==> src/rtl/nrzi_rx_decoder.sv <==
// Low-speed USB receive front end: samples D+/D- once per bit time, NRZI-decodes,
// removes stuffed bits, recognises SYNC and EOP, and assembles LSB-first bytes
// with packet framing (rxActive, rxEop) and coded error pulses for the PID parser.
module nrzi_rx_decoder #(
    parameter int         STUFF_LEN    = 6,
    parameter int         EOP_SE0_MAX  = 3,
    parameter logic [7:0] SYNC_PATTERN = 8'h80
) (
    input  logic       useClk,
    input  logic       rst,
    input  logic       checkData,
    input  logic       dp,
    input  logic       dm,
    output logic       rxActive,
    output logic [7:0] rxByte,
    output logic       rxByteValid,
    output logic       rxEop,
    output logic       rxErr,
    output logic [1:0] rxErrCode,
    output logic [3:0] rxByteCount
);

    localparam int SW = $clog2(STUFF_LEN + 1);
    localparam int EW = $clog2(EOP_SE0_MAX + 2);
    localparam logic [SW-1:0] STUFF_LIM = SW'(STUFF_LEN);
    localparam logic [EW-1:0] SE0_LIM   = EW'(EOP_SE0_MAX);

    localparam logic [1:0] CODE_STUFF   = 2'd0;
    localparam logic [1:0] CODE_SYNC    = 2'd1;
    localparam logic [1:0] CODE_PARTIAL = 2'd2;
    localparam logic [1:0] CODE_LINE    = 2'd3;

    typedef enum logic [2:0] {
        ST_IDLE,
        ST_SYNC,
        ST_DATA,
        ST_EOP,
        ST_ERR
    } state_t;

    state_t        state_q, state_d;
    logic          prev_k_q, prev_k_d;       // 1 when the last J/K sample was K
    logic [7:0]    shift_q, shift_d;
    logic [2:0]    bit_cnt_q, bit_cnt_d;
    logic [SW-1:0] stuff_cnt_q, stuff_cnt_d;
    logic [EW-1:0] se0_cnt_q, se0_cnt_d;
    logic          partial_q, partial_d;
    logic          j_cnt_q, j_cnt_d;         // J samples seen so far while in ERR
    logic          rx_active_q, rx_active_d;
    logic [7:0]    rx_byte_q, rx_byte_d;
    logic          rx_byte_valid_q, rx_byte_valid_d;
    logic          rx_eop_q, rx_eop_d;
    logic          rx_err_q, rx_err_d;
    logic [1:0]    rx_err_code_q, rx_err_code_d;
    logic [3:0]    rx_byte_count_q, rx_byte_count_d;

    logic          line_j, line_k, line_se0, line_se1;
    logic          dec_bit;
    logic [7:0]    shift_in;
    logic [EW-1:0] se0_inc;
    logic          go_err;
    logic [1:0]    err_code;

    // Line classification, NRZI decode and next-state / output computation.
    always_comb begin
        line_j   = ~dp &  dm;
        line_k   =  dp & ~dm;
        line_se0 = ~dp & ~dm;
        line_se1 =  dp &  dm;
        // No transition decodes as 1, a transition as 0.
        dec_bit  = ~(line_k ^ prev_k_q);
        shift_in = {dec_bit, shift_q[7:1]};
        se0_inc  = se0_cnt_q + 1'b1;
        go_err   = 1'b0;
        err_code = CODE_STUFF;

        state_d         = state_q;
        prev_k_d        = prev_k_q;
        shift_d         = shift_q;
        bit_cnt_d       = bit_cnt_q;
        stuff_cnt_d     = stuff_cnt_q;
        se0_cnt_d       = se0_cnt_q;
        partial_d       = partial_q;
        j_cnt_d         = j_cnt_q;
        rx_active_d     = rx_active_q;
        rx_byte_d       = rx_byte_q;
        rx_byte_valid_d = 1'b0;
        rx_eop_d        = 1'b0;
        rx_err_d        = 1'b0;
        rx_err_code_d   = rx_err_code_q;
        rx_byte_count_d = rx_byte_count_q;

        if (checkData) begin
            if (line_j || line_k) begin
                prev_k_d = line_k;
            end

            case (state_q)
                ST_IDLE: begin
                    // The first K is the first SYNC bit (a decoded 0).
                    if (line_k) begin
                        shift_d   = 8'h00;
                        bit_cnt_d = 3'd1;
                        state_d   = ST_SYNC;
                    end
                end

                ST_SYNC: begin
                    if (line_se0 || line_se1) begin
                        go_err   = 1'b1;
                        err_code = CODE_SYNC;
                    end else begin
                        shift_d   = shift_in;
                        bit_cnt_d = bit_cnt_q + 3'd1;
                        if (bit_cnt_q == 3'd7) begin
                            if (shift_in == SYNC_PATTERN) begin
                                rx_active_d     = 1'b1;
                                // SYNC ends in a decoded 1, which starts the stuffing run.
                                stuff_cnt_d     = SW'(1);
                                rx_byte_count_d = 4'd0;
                                state_d         = ST_DATA;
                            end else begin
                                go_err   = 1'b1;
                                err_code = CODE_SYNC;
                            end
                        end
                    end
                end

                ST_DATA: begin
                    // SE0 wins over a pending stuffed-bit check.
                    if (line_se0) begin
                        se0_cnt_d = EW'(1);
                        partial_d = (bit_cnt_q != 3'd0);
                        state_d   = ST_EOP;
                    end else if (line_se1) begin
                        go_err   = 1'b1;
                        err_code = CODE_LINE;
                    end else if (stuff_cnt_q == STUFF_LIM) begin
                        if (dec_bit) begin
                            go_err   = 1'b1;
                            err_code = CODE_STUFF;
                        end else begin
                            stuff_cnt_d = '0;
                        end
                    end else begin
                        shift_d     = shift_in;
                        stuff_cnt_d = dec_bit ? stuff_cnt_q + 1'b1 : '0;
                        bit_cnt_d   = bit_cnt_q + 3'd1;
                        if (bit_cnt_q == 3'd7) begin
                            rx_byte_d       = shift_in;
                            rx_byte_valid_d = 1'b1;
                            if (rx_byte_count_q != 4'hF) begin
                                rx_byte_count_d = rx_byte_count_q + 4'd1;
                            end
                        end
                    end
                end

                ST_EOP: begin
                    if (line_se0) begin
                        if (se0_inc > SE0_LIM) begin
                            go_err   = 1'b1;
                            err_code = CODE_LINE;
                        end else begin
                            se0_cnt_d = se0_inc;
                        end
                    end else if (line_j) begin
                        if (partial_q) begin
                            rx_err_d      = 1'b1;
                            rx_err_code_d = CODE_PARTIAL;
                        end else begin
                            rx_eop_d = 1'b1;
                        end
                        rx_active_d = 1'b0;
                        state_d     = ST_IDLE;
                    end else begin
                        go_err   = 1'b1;
                        err_code = CODE_LINE;
                    end
                end

                ST_ERR: begin
                    // Two consecutive J samples mean the line is idle again.
                    if (line_j) begin
                        if (j_cnt_q) begin
                            j_cnt_d = 1'b0;
                            state_d = ST_IDLE;
                        end else begin
                            j_cnt_d = 1'b1;
                        end
                    end else begin
                        j_cnt_d = 1'b0;
                    end
                end

                default: state_d = ST_IDLE;
            endcase

            if (go_err) begin
                state_d       = ST_ERR;
                rx_err_d      = 1'b1;
                rx_err_code_d = err_code;
                rx_active_d   = 1'b0;
                j_cnt_d       = 1'b0;
            end
        end
    end

    // State and output registers with synchronous reset.
    always_ff @(posedge useClk) begin
        if (rst) begin
            state_q         <= ST_IDLE;
            prev_k_q        <= 1'b0;
            shift_q         <= 8'h00;
            bit_cnt_q       <= 3'd0;
            stuff_cnt_q     <= '0;
            se0_cnt_q       <= '0;
            partial_q       <= 1'b0;
            j_cnt_q         <= 1'b0;
            rx_active_q     <= 1'b0;
            rx_byte_q       <= 8'h00;
            rx_byte_valid_q <= 1'b0;
            rx_eop_q        <= 1'b0;
            rx_err_q        <= 1'b0;
            rx_err_code_q   <= 2'd0;
            rx_byte_count_q <= 4'd0;
        end else begin
            state_q         <= state_d;
            prev_k_q        <= prev_k_d;
            shift_q         <= shift_d;
            bit_cnt_q       <= bit_cnt_d;
            stuff_cnt_q     <= stuff_cnt_d;
            se0_cnt_q       <= se0_cnt_d;
            partial_q       <= partial_d;
            j_cnt_q         <= j_cnt_d;
            rx_active_q     <= rx_active_d;
            rx_byte_q       <= rx_byte_d;
            rx_byte_valid_q <= rx_byte_valid_d;
            rx_eop_q        <= rx_eop_d;
            rx_err_q        <= rx_err_d;
            rx_err_code_q   <= rx_err_code_d;
            rx_byte_count_q <= rx_byte_count_d;
        end
    end

    assign rxActive    = rx_active_q;
    assign rxByte      = rx_byte_q;
    assign rxByteValid = rx_byte_valid_q;
    assign rxEop       = rx_eop_q;
    assign rxErr       = rx_err_q;
    assign rxErrCode   = rx_err_code_q;
    assign rxByteCount = rx_byte_count_q;

endmodule

==> config.mk <==
export PLATFORM = ihp-sg13g2
export DESIGN_NAME = nrzi_rx_decoder
export DESIGN_NICKNAME = d
export VERILOG_FILES = /design/src/rtl/nrzi_rx_decoder.sv
export SDC_FILE = /design/constraint.sdc
export NUM_CORES = 1
export LEC_CHECK = 0
export BUFFER_PORTS_ARGS = -buffer_cell sg13g2_buf_2
export CAP_MARGIN = 5
export CELL_PAD_IN_SITES_DETAIL_PLACEMENT = 1
export CELL_PAD_IN_SITES_GLOBAL_PLACEMENT = 1
export CORE_MARGIN = 17
export CORE_UTILIZATION = 46
export CTS_BUF_LIST = sg13g2_buf_16
export DETAILED_ROUTE_END_ITERATION = 7
export PLACE_DENSITY_LB_ADDON = 0.08
export REMOVE_ABC_BUFFERS = 1
export SYNTH_ARGS = -nofsm -noshare
export SYNTH_HDL_FRONTEND = slang
export SYNTH_SLANG_ARGS = --single-unit
==> constraint.sdc <==
create_clock -name useClk -period 1.7 [get_ports useClk]
set_input_delay 0.17 -clock useClk [delete_from_list [all_inputs] [get_ports useClk]]
set_output_delay 0.17 -clock useClk [all_outputs]
set_load 0.005 [all_outputs]
==> results.sh, run 1 <==
export IMPL_postRouteAntennaNets=0
export IMPL_yosys_area_top_type="dfrbpq_1"
export IMPL_grt_max_degree=9
export IMPL_antennaDiodeCount=0
export IMPL_num_tap_cells=0
export IMPL_synth_most_common_cell="dfrbpq_1"
export IMPL_drt_pass1_iterations=4
export IMPL_syn_avg_cell_area_um2=15.0
export IMPL_wirelength_mm=7.62
export IMPL_seq_area_frac_synth_pct=48.7
export IMPL_io_buffers=22
export IMPL_grt_usage_pct=7.03
export IMPL_crit_arrival_ps=1450
export IMPL_cts_clk_slew_worst_paths_ps=20
export IMPL_die_h_um=128
export IMPL_finalSetupTns_ps=0
export IMPL_final_hold_viol_count=0
export IMPL_vdd_drop_max_mv=4.78
export IMPL_rows=24
export IMPL_synth_area_um2=4020
export IMPL_fmax_mhz=696
export IMPL_status="complete, no violations"
export IMPL_ys_flop_type="dfrbpq_1"
export IMPL_worstSetupStartpointType="flop"
export IMPL_antenna_found_initial=0
export IMPL_die_x_um=128
export IMPL_slowest_stage="dfrbpq_1"
export IMPL_dr_wl_metal3_mm=3.15
export IMPL_hold_path_class="in2reg"
export IMPL_cts_root_buf="buf_16"
export IMPL_filler_cell_count=611
export IMPL_yosysWarnings=1
export IMPL_rsz0062_at_grt="false"
export IMPL_synth_cells=269
export IMPL_ys_seq_elements=40
export IMPL_cts_buffers=9
export IMPL_die_area_um2=16300
export IMPL_hold_slack_ps=193
export IMPL_place_congestion=0.455
export IMPL_design_area_um2=4930
export IMPL_cp_top_family="simple AND/OR/NAND/NOR gates"
export IMPL_cts_setup_buffers=0
export IMPL_post_cts_resized=0
export IMPL_vias=1988
export IMPL_synthTopCellsByCount="dfrbpq_1, a21oi_1, nand2_1, o21ai_1, nor2_1"
export IMPL_max_cap_violations=0
export IMPL_viasPerCell=5.78
export IMPL_initial_core_util_pct=47.6
export IMPL_nets=351
export IMPL_synth_area_top_cells="dfrbpq_1, a21oi_1, o21ai_1, nand2_1, nor2_1"
export IMPL_clock_sinks=40
export IMPL_cp_num_buf_inv=0
export IMPL_setup_viol=0
export IMPL_grt_overflow_total=0
export IMPL_dr_max_layer_used="Metal4"
export IMPL_boundaryPins=23
export IMPL_relSlewSlack_pct=86.2
export IMPL_min_period_over_period_pct=84.5
export IMPL_worstMarginPinSlew_ps=347
export IMPL_clock_path_buffers=2
export IMPL_timing_critical_path_slowest_cell_delay_ps=220
export IMPL_worstPathMaxFanout=5
export IMPL_p_leak_uw=0.204
export IMPL_drt_initial_drc_count=81
export IMPL_place_area_um2=4520
export IMPL_area_delta_synth_final_pct=22.5
export IMPL_min_period_ps=1440
export IMPL_grt_first_pass_wirelength_mm=12.7
export IMPL_core_um2=8450
export IMPL_first_global_vias=2144
export IMPL_clock_latency_ps=160
export IMPL_cts_hold_buf=0
export IMPL_path_cells="nor4_1 > nand2_1 > or3_1 > a21oi_1 > and3_1 > nand3_1 > a221oi_1"
export IMPL_critPathCaptureType="flop"
export IMPL_dp_hpwl_mm=5.86
export IMPL_cts_tree="done"
export IMPL_drive_above_1_share_pct=10.8
export IMPL_drc=0
export IMPL_ys_types=30
export IMPL_finClkSkew_ps=2.01
export IMPL_metal2_length_mm=4.32
export IMPL_cp_data_required_time_ps=1720
export IMPL_h_tree_depth=3
export IMPL_drv_fanout=0
export IMPL_power_density_nw_per_um2=589
export IMPL_drv_slew=0
export IMPL_crit_type="reg2reg"
export IMPL_synth_top_cell_area_share_pct=48.7
export IMPL_metal4_length_um=145
export IMPL_wl_per_cell_um=22.2
power breakdown:
group | internal [uW] | switching (uW)
Clock | 767 | 301
Combinational | 148 | 297
Sequential | 1350 | 41.5
Total | 2260 | 640
worst paths after layout:
path	startpoint	depth (start not counted)	to	slack (ps)
min reg2reg	rxByteCount[3]	2	rxByteCount[3]	300
min	rst	2	stuff_cnt_q[1]	190
max reg2reg	shift_q[7]	7	stuff_cnt_q[2]	260
max	shift_q[7]	7	stuff_cnt_q[2]	260
state kept, by name (all words and copies together), names as in the netlist, 2 cells and up:
name,count
shift_q,7
rxByteCount,4
stuff_cnt_q,3
se0_cnt_q,3
rxErrCode,2
rxByte,8
state_q,3
bit_cnt_q,3
cell usage in the layout (no fill, tap or decap), drive strengths merged, types with 2 or more instances in the layout:
cell     n
nor4     2
nor2    24
xnor2    5
nor2b   12
dfrbpq  40
nand3b   3
nand2   31
and3     4
tiehi   40
nor3    13
o21ai   27
nand4    2
a21oi   34
a22oi    5
and2     4
nand3   18
or2      2
nand2b  14
inv     11
a221oi   3
buf     47
routing by layer:
layer   track usage [%]  up-vias
Metal5                0        -
Metal2             18.6      900
Metal3             10.5       17
Metal4                0        0
Metal1                -     1071
cell type report:
type / count / area [um2] / share of cell area (%)
Multi-Input combinational cell: 206 / 1890 / 38.4
Sequential cell: 40 / 1960 / 39.8
Timing Repair Buffer: 38 / 316 / 6.41
Clock buffer: 9 / 408 / 8.28
Inverter: 11 / 59.9 / 1.22
Tie cell: 40 / 290 / 5.89
through the flow:
step	setup slack [ps]	utilization (%)	cells	total power [uW]
final	263	58.3	344	2900
after global placement	271	53.5	335	1820
after detailed placement	238	53.5	335	1830
after global routing	140	58.3	344	3020
after floorplan	355	-	297	1680
after CTS	262	58.3	344	2920
kinds of logic after synthesis:
family | synth area share, %
compound gates | 16.8
other cells | 0.180
xor+xnor | 2.17
simple gates | 28.1
buf+inv | 4.01
flops | 48.7
(Power assumes the default switching activity.)
==> run 2, diff against run 1 <==
CORE_UTILIZATION = 42   (was 46)
clock period = 1.2 ns   (was 1.7 ns; I/O delays follow)
==> run 2 against run 1 <==
Compared with the run above: the flow now finishes with violations (negative setup slack); die area up 6.9%; non-clock buffer count up 56; power up 51%; critical path depth unchanged; via count up 11%; clock-buffer cell count unchanged; sequential share of layout area down 4.4 points; clock skew down 0.55 ps; utilization up 1.9 points; critical path type unchanged; largest cell class is now multi-input combinational cells.
==> results.sh, run 2 (synthesized netlist as in run 1, its figures left out) <==
export IMPL_nets=407
export IMPL_cts_clk_slew_worst_paths_ps=20
export IMPL_setup_viol=4
export IMPL_relSlewSlack_pct=92.0
export IMPL_vdd_drop_max_mv=5.96
export IMPL_fmax_mhz=821
export IMPL_antennaDiodeCount=0
export IMPL_layout_commonest_cell="buf_1"
export IMPL_first_global_vias=2310
export IMPL_power_density_nw_per_um2=788
export IMPL_die_x_um=132
export IMPL_hold_slack_ps=139
export IMPL_final_hold_viol_count=0
export IMPL_rows=25
export IMPL_wl_per_cell_um=21.2
export IMPL_max_cap_violations=0
export IMPL_drt_pass1_iterations=4
export IMPL_filler_cell_count=646
export IMPL_finClkSkew_ps=1.46
export IMPL_grt_first_pass_wirelength_mm=13.9
export IMPL_status="finished with violations"
export IMPL_clock_sinks=40
export IMPL_drc=0
export IMPL_drv_slew=0
export IMPL_cts_root_buf="buf_16"
export IMPL_postRouteAntennaNets=0
export IMPL_largest_register_ffs=8
export IMPL_num_tap_cells=0
export IMPL_dp_hpwl_mm=6.43
export IMPL_vias=2197
export IMPL_min_period_over_period_pct=102
export IMPL_grt_overflow_total=0
export IMPL_h_tree_depth=3
export IMPL_crit_arrival_ps=1240
export IMPL_grt_max_degree=9
export IMPL_core_um2=9210
export IMPL_clock_path_buffers=2
export IMPL_crit_type="reg2reg"
export IMPL_critPathCaptureType="flop"
export IMPL_p_leak_uw=0.218
export IMPL_finalPower_uw=4370
export IMPL_place_congestion=0.458
export IMPL_failed_checks="negative setup slack"
export IMPL_drive_above_1_share_pct=20.0
export IMPL_hold_depth=2
export IMPL_drt_initial_drc_count=141
export IMPL_worstPathMaxFanout=4
export IMPL_worstSetupStartpointType="flop"
export IMPL_cts_tree="done"
export IMPL_initial_core_util_pct=43.7
export IMPL_hold_path_class="in2reg"
export IMPL_clock_latency_ps=160
export IMPL_viasPerCell=5.49
export IMPL_min_period_ps=1220
export IMPL_reg2reg_depth=7
export IMPL_cts_buffers=9
export IMPL_rsz0062_at_grt="true"
export IMPL_wirelength_mm=8.46
export IMPL_drv_fanout=0
export IMPL_area_delta_synth_final_pct=37.8
export IMPL_fin_ws_ps=-18.4
export IMPL_worstMarginPinSlew_ps=200
export IMPL_boundaryPins=23
export IMPL_io_buffers=22
export IMPL_die_area_um2=17400
export IMPL_grt_usage_pct=7.04
export IMPL_cp_data_required_time_ps=1220
export IMPL_antenna_found_initial=0
export IMPL_final_cell_mix="buf_1, tiehi, dfrbpq_1"
export IMPL_die_h_um=132
run 2: cell types whose count changed in the layout (fill, tap and decap cells not counted), sizes merged:
cell  change
buf      +56
run 2: what timing repair did:
action,CTS,global route
endpoints found under the setup margin,22,35
hold buffers,0,0
setup buffers,4,2
hold endpoints to repair,0,0
gates resized for setup,11,21
pin swaps,7,7
run 2: layer usage:
| layer | share of wire (%) | track usage, % | wire length [um] |
|---|---|---|---|
| Metal4 | 1.6 | 0 | 132 |
| Metal5 | 0 | 0 | 0 |
| Metal2 | 58 | 19.1 | 4940 |
| Metal3 | 40 | 10.2 | 3390 |
run 2: cell type report:
class	count	area (um2)	share of cell area (%)
Multi-Input combinational cell	206	2010	36.2
Sequential cell	40	1960	35.4
Tie cell	40	290	5.24
Inverter	11	59.9	1.08
Clock buffer	9	408	7.36
Timing Repair Buffer	94	816	14.7
run 2: path summary, 6_finish.rpt:
kind | start | endpoint | slack [ps]
worst min-delay path | rst | se0_cnt_q[1] | 140
worst max register to register | state_q[1] | rxErrCode[1] | -20
worst max-delay path | state_q[1] | rxErrCode[1] | -20
worst min register to register | rxByte[0] | rxByte[0] | 300
run 2: report_power, final:
part	internal [uW]	switching (uW)
clock network	1090	423
registers	1910	39.9
logic	386	526
total	3380	990
run 2: stage by stage:
stage / TNS, ps / area (um2) / utilization, % / worst slack, ps / cells
6_report: -39.9 / 5540 / 60.2 / -18.4 / 400
5_1_grt: -1450 / 5540 / 60.2 / -115 / 400
4_1_cts: -13.6 / 5420 / 58.9 / -13.6 / 398
3_5_place_dp: -1090 / 4930 / 53.5 / -136 / 385
3_3_place_gp: -162 / 4930 / 53.5 / -51.0 / 385
2_1_floorplan: -683 / 4200 / - / -145 / 297
run 2: worst max-delay path, cell delays in order (launching register included):
cell and delay, ps:
dfrbpq_1 180, nor2b_2 150, nor2b_2 150, nand3_1 120, and3_1 130, a21oi_2 80
o21ai_1 110, a221oi_1 160
==> run 3, diff against run 2 <==
BUFFER_PORTS_ARGS = not set   (was -buffer_cell sg13g2_buf_2)
CORE_UTILIZATION = 44   (was 42)
DONT_BUFFER_PORTS = 1   (was not set)
==> run 3 against run 2 <==
Compared with the run above: the flow still finishes with violations (negative setup slack); worst hold slack got worse by 120 ps; maximum frequency fell by 2.0%; clock-buffer cell count unchanged; wire length fell by 0.11%; sequential cell count unchanged; via count fell by 3.7%; critical path depth up 2; die area shrank 3.4%; highest routed layer unchanged.
==> results.sh, run 3 (synthesized netlist as in run 1, its figures left out) <==
export IMPL_status="finished with violations"
export IMPL_failed_checks="negative setup slack"
export IMPL_drv_slew=0
export IMPL_rows=24
export IMPL_drc=0
export IMPL_setup_viol=6
export IMPL_hp_start="rst"
export IMPL_min_period_ps=1240
export IMPL_antenna_found_initial=0
export IMPL_timing_critical_path_slowest_cell_delay_ps=180
export IMPL_area_delta_synth_final_pct=30.4
export IMPL_seq_power_share_pct=44.8
export IMPL_place_area_um2=4620
export IMPL_seq_area_um2=1970
export IMPL_grt_max_degree=39
export IMPL_io_buffers=0
export IMPL_antennaDiodeCount=0
export IMPL_path_cells="nor4_2 > nand2_2 > buf_1 > o21ai_1 > and3_1 > a21oi_2 > o21ai_1 > buf_1 > nor2_1"
export IMPL_largest_register_ffs=8
export IMPL_design_area_um2=5250
export IMPL_hold_path_class="in2reg"
export IMPL_wl_per_cell_um=22.8
export IMPL_die_area_um2=16800
export IMPL_comb_power_share_pct=20.3
export IMPL_grt_busiest_layer="Metal2"
export IMPL_worstMarginPinSlew_ps=197
export IMPL_power_density_nw_per_um2=828
export IMPL_cp_data_required_time_ps=1250
export IMPL_clock_latency_ps=160
export IMPL_p_clk_share_pct=35.0
export IMPL_internal_power_uw=3350
export IMPL_die_h_um=130
export IMPL_min_period_over_period_pct=104
export IMPL_dp_hpwl_mm=6.16
export IMPL_fmax_mhz=804
export IMPL_worstPathMaxFanout=3
export IMPL_worstSetupStartpointType="flop"
export IMPL_boundaryPins=23
export IMPL_vdd_drop_max_mv=12.5
export IMPL_filler_cell_count=581
export IMPL_vias=2115
export IMPL_crit_arrival_ps=1290
export IMPL_cts_root_buf="buf_16"
export IMPL_postRouteAntennaNets=0
export IMPL_cts_tree="done"
export IMPL_crit_start="shift_q[5]"
export IMPL_layout_commonest_cell="buf_1"
export IMPL_die_x_um=130
export IMPL_cts_clk_slew_worst_paths_ps=20
export IMPL_globalRoutemetal2Util_pct=19.0
export IMPL_grt_usage_pct=7.14
export IMPL_rr_startpoint="shift_q[5]"
export IMPL_relSlewSlack_pct=92.1
export IMPL_first_global_vias=2187
export IMPL_clock_path_buffers=2
export IMPL_crit_type="reg2reg"
export IMPL_finClkSkew_ps=3.26
export IMPL_viasPerCell=5.70
export IMPL_core_um2=8620
export IMPL_grt_first_pass_wirelength_mm=13.7
export IMPL_metal4_length_um=125
export IMPL_critPathCaptureType="flop"
export IMPL_wirelength_mm=8.46
export IMPL_dr_wl_metal3_mm=3.50
export IMPL_fin_ws_ps=-43.2
export IMPL_switchingPower_uw=993
export IMPL_clock_sinks=40
export IMPL_drive_above_1_share_pct=14.0
export IMPL_metal2_length_mm=4.83
export IMPL_rsz0062_at_grt="true"
export IMPL_finalSetupTns_ps=-130
export IMPL_metal3_usage_pct=10.7
export IMPL_multi_input_area_um2=2000
export IMPL_slowest_stage="dfrbpq_1"
export IMPL_cts_hold_buf=0
export IMPL_h_tree_depth=3
export IMPL_nets=378
export IMPL_p_leak_uw=0.202
export IMPL_num_tap_cells=0
export IMPL_max_cap_violations=0
export IMPL_place_congestion=0.467
export IMPL_cts_buffers=9
export IMPL_drv_fanout=0
export IMPL_initial_core_util_pct=46.7
export IMPL_drt_pass1_iterations=4
export IMPL_final_hold_viol_count=0
export IMPL_drt_initial_drc_count=101
export IMPL_switching_share_pct=22.9
export IMPL_grt_metal4_usage_pct=0
export IMPL_final_cell_mix="buf_1, tiehi, dfrbpq_1"
export IMPL_grt_overflow_total=0
[run 3: cell types whose count changed in the layout (fill, tap and decap cells not counted), sizes merged]
cell / before / now
buf: 103 / 74
[run 3: power groups by stage]
stage,Clock [uW],Sequential (uW),Combinational (uW)
final,1520,1940,881
after global routing,1590,1950,970
after CTS,1540,1940,780
after detailed placement,0,1950,745
after global placement,0,1950,730
after floorplan,0,1980,404
[run 3: final timing paths]
path,slack (ps),endpoint,cells past startpoint
setup / recovery,-40,rxErr,9
hold / removal,20,state_q[0],1
setup reg to reg,-40,rxErr,9
hold reg to reg,310,rxEop,1
[run 3: routing by layer]
metal   up-vias  part of all wire, %
Metal1     1124                    -
Metal2      964                   57
Metal3       27                   41
Metal4        0                  1.5
Metal5        -                    0
[run 3: final cells by class]
cell class | instances | share of cell area (%)
clock buffer | 9 | 7.78
inverter | 11 | 1.14
multi-input combinational | 206 | 38.2
sequential | 40 | 37.5
tie | 40 | 5.53
timing repair buffer | 65 | 9.86
[run 3: what timing repair did]
item,in CTS,in global routing
endpoints found under the setup margin,18,29
pin swaps,12,14
setup buffers,3,9
gates resized for setup,10,21
[run 3: worst max-delay path, delay by kind of cell (launching register included)]
| family | cells | cell delay (ps) |
|---|---|---|
| buffers and inverters | 2 | 200 |
| AOI/OAI and AO/OA | 3 | 310 |
| DFF | 1 | 180 |
| and+or+nand+nor | 4 | 430 |
[run 3: metrics by stage]
| step | power [uW] | hold slack (ps) | std cells | setup WS (ps) | util (%) |
|---|---|---|---|---|---|
| finish | 4340 | 16.1 | 371 | -43.2 | 60.8 |
| global route | 4510 | 21.4 | 371 | -158 | 60.8 |
| CTS | 4260 | 22.9 | 363 | -47.2 | 59.3 |
| detailed placement | 2700 | 197 | 351 | -99.5 | 53.6 |
| global placement | 2680 | 194 | 351 | -43.5 | 53.6 |
| floorplan | 2380 | 173 | 297 | -145 | - |
